<file path="src/rtl/adc_osr_mc_if.sv">
// Sample/result bus of the multi-channel ADC oversampler: tagged sample input,
// valid/ready result output, soft restart and sticky overrun status.
interface adc_osr_mc_if #(
  parameter int DATA_W   = 10,
  parameter int OUT_W    = 16,
  parameter int CHANNELS = 4,
  parameter int CH_W     = (CHANNELS > 1) ? $clog2(CHANNELS) : 1
);
  logic [2:0]        osr_mode_in;
  logic              in_valid;
  logic [CH_W-1:0]   in_channel;
  logic [DATA_W-1:0] in_data;
  logic              soft_clr;
  logic              out_valid;
  logic              out_ready;
  logic [CH_W-1:0]   out_channel;
  logic [OUT_W-1:0]  out_data;
  logic              overrun;
  logic              overrun_clr;

  modport master (
    output osr_mode_in, in_valid, in_channel, in_data, soft_clr, out_ready, overrun_clr,
    input  out_valid, out_channel, out_data, overrun
  );

  modport slave (
    input  osr_mode_in, in_valid, in_channel, in_data, soft_clr, out_ready, overrun_clr,
    output out_valid, out_channel, out_data, overrun
  );
endinterface

</file>
<file path="src/rtl/adc_osr_mc.sv">
// Multi-channel ADC oversampler: sums 4**N samples per channel and emits one
// left-justified DATA_W+N bit result per burst through a single-entry output register.
module adc_osr_mc #(
  parameter int DATA_W   = 10,
  parameter int OUT_W    = 16,
  parameter int CHANNELS = 4,
  parameter int MAX_LOG4 = 4
) (
  input  logic          clk,
  input  logic          rst,
  adc_osr_mc_if.slave   bus
);
  localparam int CH_W  = (CHANNELS > 1) ? $clog2(CHANNELS) : 1;
  localparam int ACC_W = DATA_W + 2 * MAX_LOG4;
  localparam int CNT_W = 2 * MAX_LOG4;

  logic [ACC_W-1:0]  r_acc  [CHANNELS];
  logic [CNT_W-1:0]  r_cnt  [CHANNELS];
  logic [2:0]        r_mode [CHANNELS];
  logic              r_out_valid;
  logic [CH_W-1:0]   r_out_channel;
  logic [OUT_W-1:0]  r_out_data;
  logic              r_overrun;

  logic              w_accept;
  logic              w_first;
  logic [2:0]        w_eff_mode;
  logic [2:0]        w_mode;
  logic [CNT_W-1:0]  w_cur_cnt;
  logic [ACC_W-1:0]  w_sum;
  logic              w_last;
  logic              w_load;
  logic              w_drop;

  function automatic logic [CNT_W-1:0] last_cnt(input logic [2:0] m);
    logic [CNT_W:0] t;
    t = ({{CNT_W{1'b0}}, 1'b1} << {m, 1'b0}) - {{CNT_W{1'b0}}, 1'b1};
    return t[CNT_W-1:0];
  endfunction

  // Truncate the sum by N bits and park the DATA_W+N bit result at the MSBs.
  function automatic logic [OUT_W-1:0] justify(input logic [ACC_W-1:0] s, input logic [2:0] m);
    logic [ACC_W-1:0] q;
    logic [OUT_W-1:0] r;
    q = s >> m;
    r = OUT_W'(q);
    return r << (int'(OUT_W - DATA_W) - int'(m));
  endfunction

  // Decode the addressed channel's next accumulator/counter state and the completion.
  always_comb begin
    w_accept   = 1'b0;
    w_first    = 1'b0;
    w_eff_mode = 3'd0;
    w_mode     = 3'd0;
    w_cur_cnt  = {CNT_W{1'b0}};
    w_sum      = {ACC_W{1'b0}};
    w_last     = 1'b0;
    if (bus.in_valid && (int'(bus.in_channel) < CHANNELS)) begin
      w_accept = 1'b1;
      w_first  = bus.soft_clr || (r_cnt[bus.in_channel] == {CNT_W{1'b0}});
      if (int'(bus.osr_mode_in) <= MAX_LOG4) begin
        w_eff_mode = bus.osr_mode_in;
      end else begin
        w_eff_mode = 3'd0;
      end
      if (w_first) begin
        w_mode    = w_eff_mode;
        w_cur_cnt = {CNT_W{1'b0}};
        w_sum     = ACC_W'(bus.in_data);
      end else begin
        w_mode    = r_mode[bus.in_channel];
        w_cur_cnt = r_cnt[bus.in_channel];
        w_sum     = r_acc[bus.in_channel] + ACC_W'(bus.in_data);
      end
      w_last = (w_cur_cnt == last_cnt(w_mode));
    end else begin
      w_accept = 1'b0;
    end
    w_load = w_accept && w_last && (!r_out_valid || bus.out_ready);
    w_drop = w_accept && w_last && r_out_valid && !bus.out_ready;
  end

  // Per-channel accumulators, sample counters and latched burst modes.
  always_ff @(posedge clk or posedge rst) begin
    if (rst) begin
      for (int c = 0; c < CHANNELS; c++) begin
        r_acc[c]  <= {ACC_W{1'b0}};
        r_cnt[c]  <= {CNT_W{1'b0}};
        r_mode[c] <= 3'd0;
      end
    end else begin
      for (int c = 0; c < CHANNELS; c++) begin
        if (bus.soft_clr) begin
          r_acc[c] <= {ACC_W{1'b0}};
          r_cnt[c] <= {CNT_W{1'b0}};
        end
        if (w_accept && (int'(bus.in_channel) == c)) begin
          r_acc[c] <= w_sum;
          r_cnt[c] <= w_last ? {CNT_W{1'b0}} : (w_cur_cnt + {{(CNT_W-1){1'b0}}, 1'b1});
          if (w_first) begin
            r_mode[c] <= w_eff_mode;
          end
        end
      end
    end
  end

  // Single-entry result register with pop-and-load, plus sticky overrun.
  always_ff @(posedge clk or posedge rst) begin
    if (rst) begin
      r_out_valid   <= 1'b0;
      r_out_channel <= {CH_W{1'b0}};
      r_out_data    <= {OUT_W{1'b0}};
      r_overrun     <= 1'b0;
    end else begin
      if (w_load) begin
        r_out_valid   <= 1'b1;
        r_out_channel <= bus.in_channel;
        r_out_data    <= justify(w_sum, w_mode);
      end else if (r_out_valid && bus.out_ready) begin
        r_out_valid <= 1'b0;
      end
      if (w_drop) begin
        r_overrun <= 1'b1;
      end else if (bus.overrun_clr) begin
        r_overrun <= 1'b0;
      end
    end
  end

  assign bus.out_valid   = r_out_valid;
  assign bus.out_channel = r_out_channel;
  assign bus.out_data    = r_out_data;
  assign bus.overrun     = r_overrun;
endmodule

</file>
<file path="src/flat_wrapper.sv">
// flat-port wrapper written by rule: the top's interface ports become plain ports
module adc_osr_mc_flat 
#(
  parameter int DATA_W   = 10,
  parameter int OUT_W    = 16,
  parameter int CHANNELS = 4,
  parameter int MAX_LOG4 = 4
)
  (clk, rst, bus_osr_mode_in, bus_in_valid, bus_in_channel, bus_in_data, bus_soft_clr, bus_out_ready, bus_overrun_clr, bus_out_valid, bus_out_channel, bus_out_data, bus_overrun);
  adc_osr_mc_if #(.DATA_W(DATA_W), .OUT_W(OUT_W), .CHANNELS(CHANNELS)) bus_i ();
  input  logic clk;
  input  logic rst;
  input wire logic [$bits(bus_i.osr_mode_in)-1:0] bus_osr_mode_in;
  input wire logic [$bits(bus_i.in_valid)-1:0] bus_in_valid;
  input wire logic [$bits(bus_i.in_channel)-1:0] bus_in_channel;
  input wire logic [$bits(bus_i.in_data)-1:0] bus_in_data;
  input wire logic [$bits(bus_i.soft_clr)-1:0] bus_soft_clr;
  input wire logic [$bits(bus_i.out_ready)-1:0] bus_out_ready;
  input wire logic [$bits(bus_i.overrun_clr)-1:0] bus_overrun_clr;
  output wire logic [$bits(bus_i.out_valid)-1:0] bus_out_valid;
  output wire logic [$bits(bus_i.out_channel)-1:0] bus_out_channel;
  output wire logic [$bits(bus_i.out_data)-1:0] bus_out_data;
  output wire logic [$bits(bus_i.overrun)-1:0] bus_overrun;
  assign bus_i.osr_mode_in = bus_osr_mode_in;
  assign bus_i.in_valid = bus_in_valid;
  assign bus_i.in_channel = bus_in_channel;
  assign bus_i.in_data = bus_in_data;
  assign bus_i.soft_clr = bus_soft_clr;
  assign bus_i.out_ready = bus_out_ready;
  assign bus_i.overrun_clr = bus_overrun_clr;
  assign bus_out_valid = bus_i.out_valid;
  assign bus_out_channel = bus_i.out_channel;
  assign bus_out_data = bus_i.out_data;
  assign bus_overrun = bus_i.overrun;
  adc_osr_mc #(.DATA_W(DATA_W), .OUT_W(OUT_W), .CHANNELS(CHANNELS), .MAX_LOG4(MAX_LOG4)) u_core (.clk(clk), .rst(rst), .bus(bus_i));
endmodule
</file>
<file path="config.mk">
export PLATFORM = ihp-sg13g2
export DESIGN_NAME = adc_osr_mc_flat
export DESIGN_NICKNAME = d
export VERILOG_FILES = /design/src/rtl/adc_osr_mc_if.sv /design/src/rtl/adc_osr_mc.sv /design/src/flat_wrapper.sv
export SDC_FILE = /design/constraint.sdc
export NUM_CORES = 1
export LEC_CHECK = 0
export ABC_AREA = 1
export BUFFER_PORTS_ARGS = -buffer_cell sg13g2_buf_2
export CAP_MARGIN = 10
export CELL_PAD_IN_SITES_DETAIL_PLACEMENT = 2
export CELL_PAD_IN_SITES_GLOBAL_PLACEMENT = 2
export CORE_ASPECT_RATIO = 0.8
export CORE_MARGIN = 22
export CORE_UTILIZATION = 43
export CTS_CLUSTER_DIAMETER = 200
export DETAILED_ROUTE_END_ITERATION = 8
export MAX_ROUTING_LAYER = Metal4
export PLACE_DENSITY_LB_ADDON = 0.1
export SLEW_MARGIN = 20
export SYNTH_ARGS = -nofsm -noshare
export SYNTH_HDL_FRONTEND = slang
export SYNTH_SLANG_ARGS = --single-unit
</file>
<file path="constraint.sdc">
create_clock -name clk -period 8.7 [get_ports clk]
set_input_delay 2.61 -clock clk [delete_from_list [all_inputs] [get_ports clk]]
set_output_delay 2.61 -clock clk [all_outputs]
set_load 0.02 [all_outputs]
</file>
==> results.yml, run 1 <==
timing:
  period_needed_ps: 6028
  drv_fanout: 1
  setup_tns_ps: 0
  setup_viol: 0
  rsz0062_at_grt: "no"
  fin_skew_ps: 15.68
  tightest_slew_ps: 507.5
  period_share: 0.6929
  relSlewSlack: 0.7976
  slew_viol_final: 0
  fmax_mhz: 165.9
  hold_violations: 0
setup_path:
  critical_path.top_delay_family: "simple AND/OR/NAND/NOR gates"
  worstPathArrival_ps: 6280
  startpoint_type: "primary input"
  max_stage_delay_ps: 340
  timing.critical_path.buf_inv: 12
  end_kind: "flip-flop"
  criticalPathCategory: "primary input to flip-flop"
  required_ps: 8950
  slowest_stage: "nor2_1"
  crit_fanout: 8
clocking:
  postCtsHoldBufs: 0
  clock_sinks: 136
  cts_max_level: 5
  cts_tree: "built"
  worstSkewPairLatency_ps: 380
  cts-resized-gates: 0
  cts_root_buffer: "buf_8"
  clk_pin_slew_worst_paths_ps: 30
  numCtsBuffers: 49
  postCtsSetupBuffers: 0
  clock_path_buffers: 3
placed_design:
  place_congestion: 0.5692
  dp_hpwl_um: 28690
  io_buffers: 40
run:
  cap_violations: 0
synth:
  ys_types: 34
  ys_seq_elements: 136
  synth.avg_cell_area_um2: 13.72
  yosys_warnings: 1
  synthCells: 1059
  synth_top_area_share: 0.4587
  yosysSeqAreaShare: 0.4587
  syn_area_um2: 14530
  yosys-top-cells-area: "dfrbpq_1 (46%), nand2_1 (12%), o21ai_1 (9.2%)"
  synth.net_count: 1080
  synth_largest_area_cell: "dfrbpq_1"
grt:
  overflow: 0
  grtUsagemetal4: 0
  grt_pass1_wl_um: 60080
  use_metal3: 0.1640
  grt_busiest_layer: "Metal2"
  grt_usage: 0.1395
  grt_use_metal2: 0.2469
  grt_pass1_vias: 8521
  grt_max_degree: 17
  antenna_found_initial: 0
pwr:
  p_per_area_nw_per_um2: 117.7
  ir_drop_mv: 6.945
  finalPower_mw: 1.934
  p_leak_nw: 1115
floorplanning:
  initial_core_util: 0.4360
  die_area_um2: 51990
  n_tap_cell: 0
  rows: 43
  core_region_area_um2: 33310
  die_y_um: 208.4
  die_w_um: 249.5
  io_pins: 41
routing:
  ant_nets: 0
  drc: 0
  dr.pass1.iters: 4
  wl_um: 38120
  routedWlPerCell_um: 32.53
  drt_iter0_drc: 361
  via_count: 7596
  via_per_inst: 6.481
layout:
  nFillCells: 2192
  nets: 1187
  drive_gt1_frac: 0.1143
  areaGrowthSynthToFinish_pct: 13.08
  num_antenna_cells: 0
hold_path:
  worstHoldPathType: "flip-flop to flip-flop"
run_status:
  outcome: "finished with violations"
  violations: "fanout limit"
==> area by class of cell <==
cell class | count | area, um^2 | area share
Inverter | 104 | 595.1 | 0.03623
Timing Repair Buffer | 120 | 943.5 | 0.05744
Clock inverter | 8 | 43.55 | 0.002651
Clock buffer | 49 | 1504 | 0.09157
Multi-Input combinational cell | 755 | 6677 | 0.4065
Sequential cell | 136 | 6662 | 0.4056
==> synth_stat cells, drive strengths merged <==
cell type,number
nand2,263
o21ai,148
dfrbpq,136
inv,104
nand3,102
nor2,81
buf,64
a21oi,45
a22oi,37
nand2b,15
and3,12
mux2,10
and2,8
a21o,6
nor2b,6
nor3,6
xnor2,6
nand3b,4
a221oi,2
nand4,2
or3,1
xor2,1
==> power breakdown <==
group          total [mW]  switching, mW  internal [mW]
Sequential          0.931         0.0171          0.914
Clock               0.798          0.250          0.548
Combinational       0.204          0.138         0.0665
Total                1.93          0.405           1.53
==> path summary, 6_finish.rpt <==
kind,cells after the start,startpoint,slack [ps],to
max in group asynchronous,7,rst,4800,u_core.bus.overrun$_DFFE_PP0P_
min,2,u_core.r_acc[16]$_DFFE_PP0P_,290,u_core.r_acc[16]$_DFFE_PP0P_
min reg2reg,2,u_core.r_acc[16]$_DFFE_PP0P_,290,u_core.r_acc[16]$_DFFE_PP0P_
max,29,bus_in_channel[0],2670,u_core.bus.out_data[10]$_DFFE_PP0P_
max reg2reg,24,u_core.r_cnt[21]$_DFFE_PP0P_,5490,u_core.bus.out_data[10]$_DFFE_PP0P_
min in group asynchronous,2,rst,2680,u_core.r_acc[67]$_DFFE_PP0P_
==> logic make-up (layout without fill, tap and decap cells) <==
| logic type | Yosys count | after routing | synth area share |
|---|---|---|---|
| buffers and inverters | 168 | 281 | 0.08170 |
| flip-flops | 136 | 136 | 0.4587 |
| multiplexers | 10 | 10 | 0.01249 |
| AND/OR/NAND/NOR | 500 | 500 | 0.2832 |
| XOR/XNOR | 7 | 7 | 0.006995 |
| AO/OA/AOI/OAI | 238 | 238 | 0.1569 |
==> worst register-to-register path, stage by stage (launching register included) <==
cell	delay, ps
dfrbpq_1	180
a22oi_1	120
and3_1	190
inv_1	70
nor3_1	130
nand3_1	120
nand2_2	110
inv_2	50
buf_1	130
nor2_1	70
nand2b_1	120
inv_1	80
nor2_1	70
inv_1	70
a221oi_1	140
o21ai_1	70
a21oi_1	80
nand3_1	260
nor2_1	340
inv_1	130
buf_1	170
buf_1	170
nor2_1	90
nand2_1	70
nand2_1	30
==> registers in the layout, summed over array words and instances, names as in the netlist <==
signal and count:
u_core.bus.overrun 1, u_core.bus.out_data 16, u_core.r_acc 72, u_core.bus.out_channel 2, u_core.r_cnt 32, u_core.r_mode 12
u_core.bus.out_valid 1
==> per-stage QoR <==
step / utilization / cells / setup WS [ps] / area [um^2] / hold slack [ps]
after global routing: 0.4931 / 1172 / 2249 / 16430 / 303.0
after CTS: 0.4931 / 1172 / 2655 / 16430 / 289.6
final: 0.4931 / 1172 / 2672 / 16430 / 289.4
after detailed placement: 0.4466 / 1115 / 2302 / 14880 / 281.5
after global placement: 0.4466 / 1115 / 2512 / 14880 / 277.1
after floorplan: - / 1059 / 3560 / 14530 / 267.9
==> metal layers <==
layer   vias to the layer above  routed length, um
Metal1                     3815                  -
Metal2                     3716              20260
Metal3                       65              17360
Metal4                        0                503
Metal5                        -                  0
==> cells in the final DEF (no fill, tap or decap) <==
master and n:
a21o_1 6, nand2b_2 1, inv_4 2, inv_2 3, a21oi_1 41, a22oi_1 37, nand3_1 102, nand4_1 2
and2_1 8, buf_8 33, o21ai_1 148, or3_1 1, a221oi_1 2, buf_2 40, nand2_2 24, nor2b_1 6
nand3b_1 4, buf_16 16, and3_1 12, a21oi_2 4, inv_8 1, nor3_2 2, dfrbpq_1 136, nand2b_1 14
nor3_1 4, xor2_1 1, xnor2_1 6, nor2_2 8, buf_1 80, nand2_1 239, inv_1 106, mux2_1 10
nor2_1 73
(Power assumes the default switching activity.)
==> inputs of run 2 (changes only) <==
Settings changed: CORE_UTILIZATION 43 to 36.
Clock period 8.7 ns to 5.51 ns, I/O delays scaled along.
==> run 2 against run 1 <==
Effect of this change: the flow still finishes with violations (fanout limit); first-iteration DRC count fell by 44%; via count shrank 2.0%; die area grew 16%; sequential power rose by 58%; combinational power rose by 60%; clock-buffer cell count stayed put; core utilization decreased by 8.0 points; power increased by 57%; register-to-register slack worse by 2900 ps; critical endpoint is now u_core.bus.out_data[15]$_DFFE_PP0P_.
==> results.yml, run 2 (synthesis results as in run 1) <==
layout:
  top_register: "u_core.r_acc"
  fin_util: 0.4134
  num_antenna_cells: 0
  nets: 1192
  final_cell_mix: "nand2_1 (239), o21ai_1 (148), dfrbpq_1 (136), inv_1 (106), nand3_1 (102)"
  largest_reg_flops: 72
  drive_gt1_frac: 0.1147
  finalNonFillerCells: 1177
  final_common_cell: "nand2_1"
  areaGrowthSynthToFinish_pct: 13.34
  postLayoutCellArea_um2: 16460
timing:
  period_share: 0.8594
  drv_fanout: 1
  period_needed_ps: 4735
  tightest_slew_ps: 510.1
  setup_tns_ps: 0
  hold_slack_ps: 287.4
  setup_viol: 0
  fmax_mhz: 211.2
  relSlewSlack: 0.7966
  fin_ws_ps: 774.8
  fin_skew_ps: 25.78
  slew_viol_final: 0
  hold_violations: 0
  rsz0062_at_grt: "no"
setup_path:
  worstPathArrival_ps: 4970
  criticalPathCategory: "primary input to flip-flop"
  slowest_stage: "nand4_1"
  reg2reg_depth: 24
  required_ps: 5740
  cp_common_cell: "nand3_1"
  max_stage_delay_ps: 300
  startpoint_type: "primary input"
  crit_fanout: 8
  end_kind: "flip-flop"
  reg2reg_slack_ps: 2570
routing:
  routedWlPerCell_um: 32.48
  wl_metal3_um: 18210
  via_per_inst: 6.323
  wl_metal4_um: 590
  drc: 0
  dr.pass1.iters: 5
  drt_iter0_drc: 201
  ant_nets: 0
  via_count: 7442
  highest_layer: "Metal4"
  wl_um: 38230
  wl_metal2_um: 19420
grt:
  grt_max_degree: 17
  grt_pass1_vias: 8532
  antenna_found_initial: 0
  grt_pass1_wl_um: 59520
  overflow: 0
  grt_usage: 0.1173
clocking:
  worstSkewPairLatency_ps: 380
  cts_max_level: 5
  postCtsHoldBufs: 0
  cts_tree: "built"
  cts-resized-gates: 0
  cts_root_buffer: "buf_8"
  clock_sinks: 136
  numCtsBuffers: 49
  clock_path_buffers: 3
  postCtsSetupBuffers: 0
  clk_pin_slew_worst_paths_ps: 30
placed_design:
  place_congestion: 0.5828
  place_area_um2: 14920
  dpl.cell_count: 1120
  dp_hpwl_um: 28760
  post-place-ws_ps: 433.3
  io_buffers: 40
pwr:
  p_leak_nw: 1509
  ir_drop_mv: 4.948
  p_per_area_nw_per_um2: 184.7
  finalPower_mw: 3.041
hold_path:
  worstHoldPathType: "flip-flop to flip-flop"
  min_delay_path_depth: 2
floorplanning:
  die_area_um2: 60070
  die_w_um: 268.6
  initial_core_util: 0.3648
  die_y_um: 223.7
  core_region_area_um2: 39820
  rows: 47
  n_tap_cell: 0
  io_pins: 41
run:
  cap_violations: 0
run_status:
  violations: "fanout limit"
  outcome: "finished with violations"
[run 2: cell count changes in the layout (fill, tap and decap cells not counted), sizes merged]
cell  before  now
buf      169  174
[run 2: power breakdown]
part | internal (mW) | switching, mW
clock | 0.864 | 0.379
sequential | 1.44 | 0.0261
combinational | 0.106 | 0.221
total | 2.41 | 0.626
[run 2: cell type report]
cell class | instances | area, um^2
timing repair buffer | 125 | 981.6
fill | 2740 | 23360
inverter | 104 | 595.1
clock inverter | 8 | 43.55
multi-input combinational | 755 | 6677
sequential | 136 | 6662
clock buffer | 49 | 1504
[run 2: worst paths after layout]
check	start	to
max reg2reg	u_core.r_cnt[30]$_DFFE_PP0P_	u_core.bus.out_data[9]$_DFFE_PP0P_
min reg2reg	u_core.bus.overrun$_DFFE_PP0P_	u_core.bus.overrun$_DFFE_PP0P_
max in group asynchronous	rst	u_core.r_acc[28]$_DFFE_PP0P_
min in group asynchronous	rst	u_core.r_acc[9]$_DFFE_PP0P_
max	bus_in_channel[0]	u_core.bus.out_data[15]$_DFFE_PP0P_
min	u_core.bus.overrun$_DFFE_PP0P_	u_core.bus.overrun$_DFFE_PP0P_
[run 2: worst max-delay path, delay by kind of cell]
family                 cells  cell delay, ps
AO/OA/AOI/OAI              2             150
AND/OR/NAND/NOR           25            2570
buffers and inverters      3             600
[run 2: per-layer routing]
metal | up-vias | global-route usage
Metal5 | - | -
Metal3 | 51 | 0.1470
Metal4 | 0 | 0.001216
Metal2 | 3570 | 0.1957
Metal1 | 3821 | -
==> inputs of run 3 (changes only) <==
Settings changed: PLACE_DENSITY set to 0.77, PLACE_DENSITY_LB_ADDON 0.1 to unset.
==> run 3 against run 2 <==
Effect of this change: the flow still finishes with violations (fanout limit); register-to-register slack got worse by 50 ps; clock skew decreased by 4.6 ps; sequential share of layout area about the same; first-iteration DRC count increased by 54%; clock power about the same; sequential cell count unchanged; critical endpoint unchanged; largest power group unchanged.
==> results.yml, run 3 (synthesis results as in run 1) <==
run_status:
  violations: "fanout limit"
  outcome: "finished with violations"
timing:
  drv_fanout: 1
  setup_tns_ps: 0
  fin_skew_ps: 21.15
  setup_viol: 0
  hold_slack_ps: 289.7
  hold_violations: 0
  period_share: 0.8525
  slew_viol_final: 0
  tightest_slew_ps: 492.9
  rsz0062_at_grt: "no"
  relSlewSlack: 0.8034
  period_needed_ps: 4697
  fmax_mhz: 212.9
grt:
  antenna_found_initial: 0
  overflow: 0
  grt_pass1_vias: 8368
  grt_pass1_wl_um: 59220
  grt_usage: 0.1165
  grt_max_degree: 17
placed_design:
  place_congestion: 0.5847
  dpl.cell_count: 1120
  io_buffers: 40
  dp_hpwl_um: 28770
pwr:
  power.internal_mw: 2.414
  p_leak_nw: 1510
  p_comb_frac: 0.107
  seqPwrFrac: 0.482
  p_sw_uw: 633.0
  ir_drop_mv: 6.687
  clock_power_share: 0.411
  p_per_area_nw_per_um2: 185.1
  switching_share: 0.2077
layout:
  nFillCells: 2734
  num_antenna_cells: 0
  largest_reg_flops: 72
  drive_gt1_frac: 0.1155
  fin_util: 0.4135
  finalNonFillerCells: 1177
  final_cell_mix: "nand2_1 (239), o21ai_1 (148), dfrbpq_1 (136), inv_1 (106), nand3_1 (102)"
  areaGrowthSynthToFinish_pct: 13.35
  top_register: "u_core.r_acc"
  final_common_cell: "nand2_1"
  nets: 1192
floorplanning:
  io_pins: 41
  die_w_um: 268.6
  die_y_um: 223.7
  rows: 47
  n_tap_cell: 0
  initial_core_util: 0.3648
  die_area_um2: 60070
  core_region_area_um2: 39820
routing:
  wl_um: 38040
  via_per_inst: 6.375
  dr.pass1.iters: 4
  routedWlPerCell_um: 32.32
  via_count: 7503
  drt_iter0_drc: 310
  drc: 0
  ant_nets: 0
run:
  cap_violations: 0
hold_path:
  min_delay_path_depth: 2
  hp-start: "u_core.r_cnt[16]$_DFFE_PP0P_"
  hold_end: "u_core.r_cnt[16]$_DFFE_PP0P_"
  worstHoldPathType: "flip-flop to flip-flop"
setup_path:
  reg2reg_to: "u_core.bus.out_data[15]$_DFFE_PP0P_"
  criticalPathCategory: "primary input to flip-flop"
  reg2reg_depth: 26
  crit_fanout: 8
  slowest_stage: "nand4_1"
  reg2reg_slack_ps: 2520
  max_stage_delay_ps: 330
  required_ps: 5750
  startpoint_type: "primary input"
  r2r_start: "u_core.r_acc[18]$_DFFE_PP0P_"
  worstPathArrival_ps: 4940
  cp_common_cell: "nand3_1"
  end_kind: "flip-flop"
clocking:
  cts_tree: "built"
  postCtsHoldBufs: 0
  clock_sinks: 136
  clock_path_buffers: 3
  cts_max_level: 5
  worstSkewPairLatency_ps: 380
  cts-resized-gates: 0
  clk_pin_slew_worst_paths_ps: 30
  postCtsSetupBuffers: 0
  cts_root_buffer: "buf_8"
  numCtsBuffers: 49
==> run 3: per-stage QoR <==
stage          power, mW  area [um^2]  setup WS [ps]
6_report           3.048        16470          812.9
3_5_place_dp       1.810        14920          520.9
3_3_place_gp       1.802        14920          625.8
2_1_floorplan      1.691        14530           1327
4_1_cts            3.059        16470          837.5
5_1_grt            3.149        16470          471.9
==> run 3: worst max path at each step <==
stage                            startpoint                                     to  cells after the start
after CTS                 bus_in_channel[0]    u_core.bus.out_data[15]$_DFFE_PP0P_                     29
after global placement    bus_in_channel[0]    u_core.bus.out_data[15]$_DFFE_PP0P_                     29
final                     bus_in_channel[0]    u_core.bus.out_data[15]$_DFFE_PP0P_                     29
after detailed placement  bus_in_channel[0]    u_core.bus.out_data[15]$_DFFE_PP0P_                     29
after floorplan                         rst  u_core.bus.out_channel[0]$_DFFE_PP0P_                      1
after global routing      bus_in_channel[0]     u_core.bus.out_data[9]$_DFFE_PP0P_                     30
==> run 3: layout make-up <==
class,instances,area (um^2),share of cell area
clock buffers,49,1504,0.09135
clock inverters,8,43.55,0.002645
flip-flops and latches,136,6662,0.4046
repair buffers,125,983.4,0.05972
multi-input cells,755,6677,0.4055
inverters,104,595.1,0.03614
==> run 3: critical path, delay by kind of cell <==
| kind | cells | cell delay, ps |
|---|---|---|
| AND/OR/NAND/NOR | 22 | 2490 |
| buffers and inverters | 4 | 560 |
| AO/OA/AOI/OAI | 3 | 230 |
==> run 3: power groups by stage <==
stage / clock, mW / combinational, mW / sequential, mW
finish: 1.25 / 0.325 / 1.47
global placement: 0 / 0.323 / 1.48
global route: 1.31 / 0.364 / 1.48
detailed placement: 0 / 0.330 / 1.48
CTS: 1.26 / 0.332 / 1.47
floorplan: 0 / 0.179 / 1.51
==> run 3: per-layer routing <==
layer	wire length (um)	global-route usage
Metal2	19510	0.1969
Metal3	18000	0.1448
Metal4	525	0
Metal5	0	-
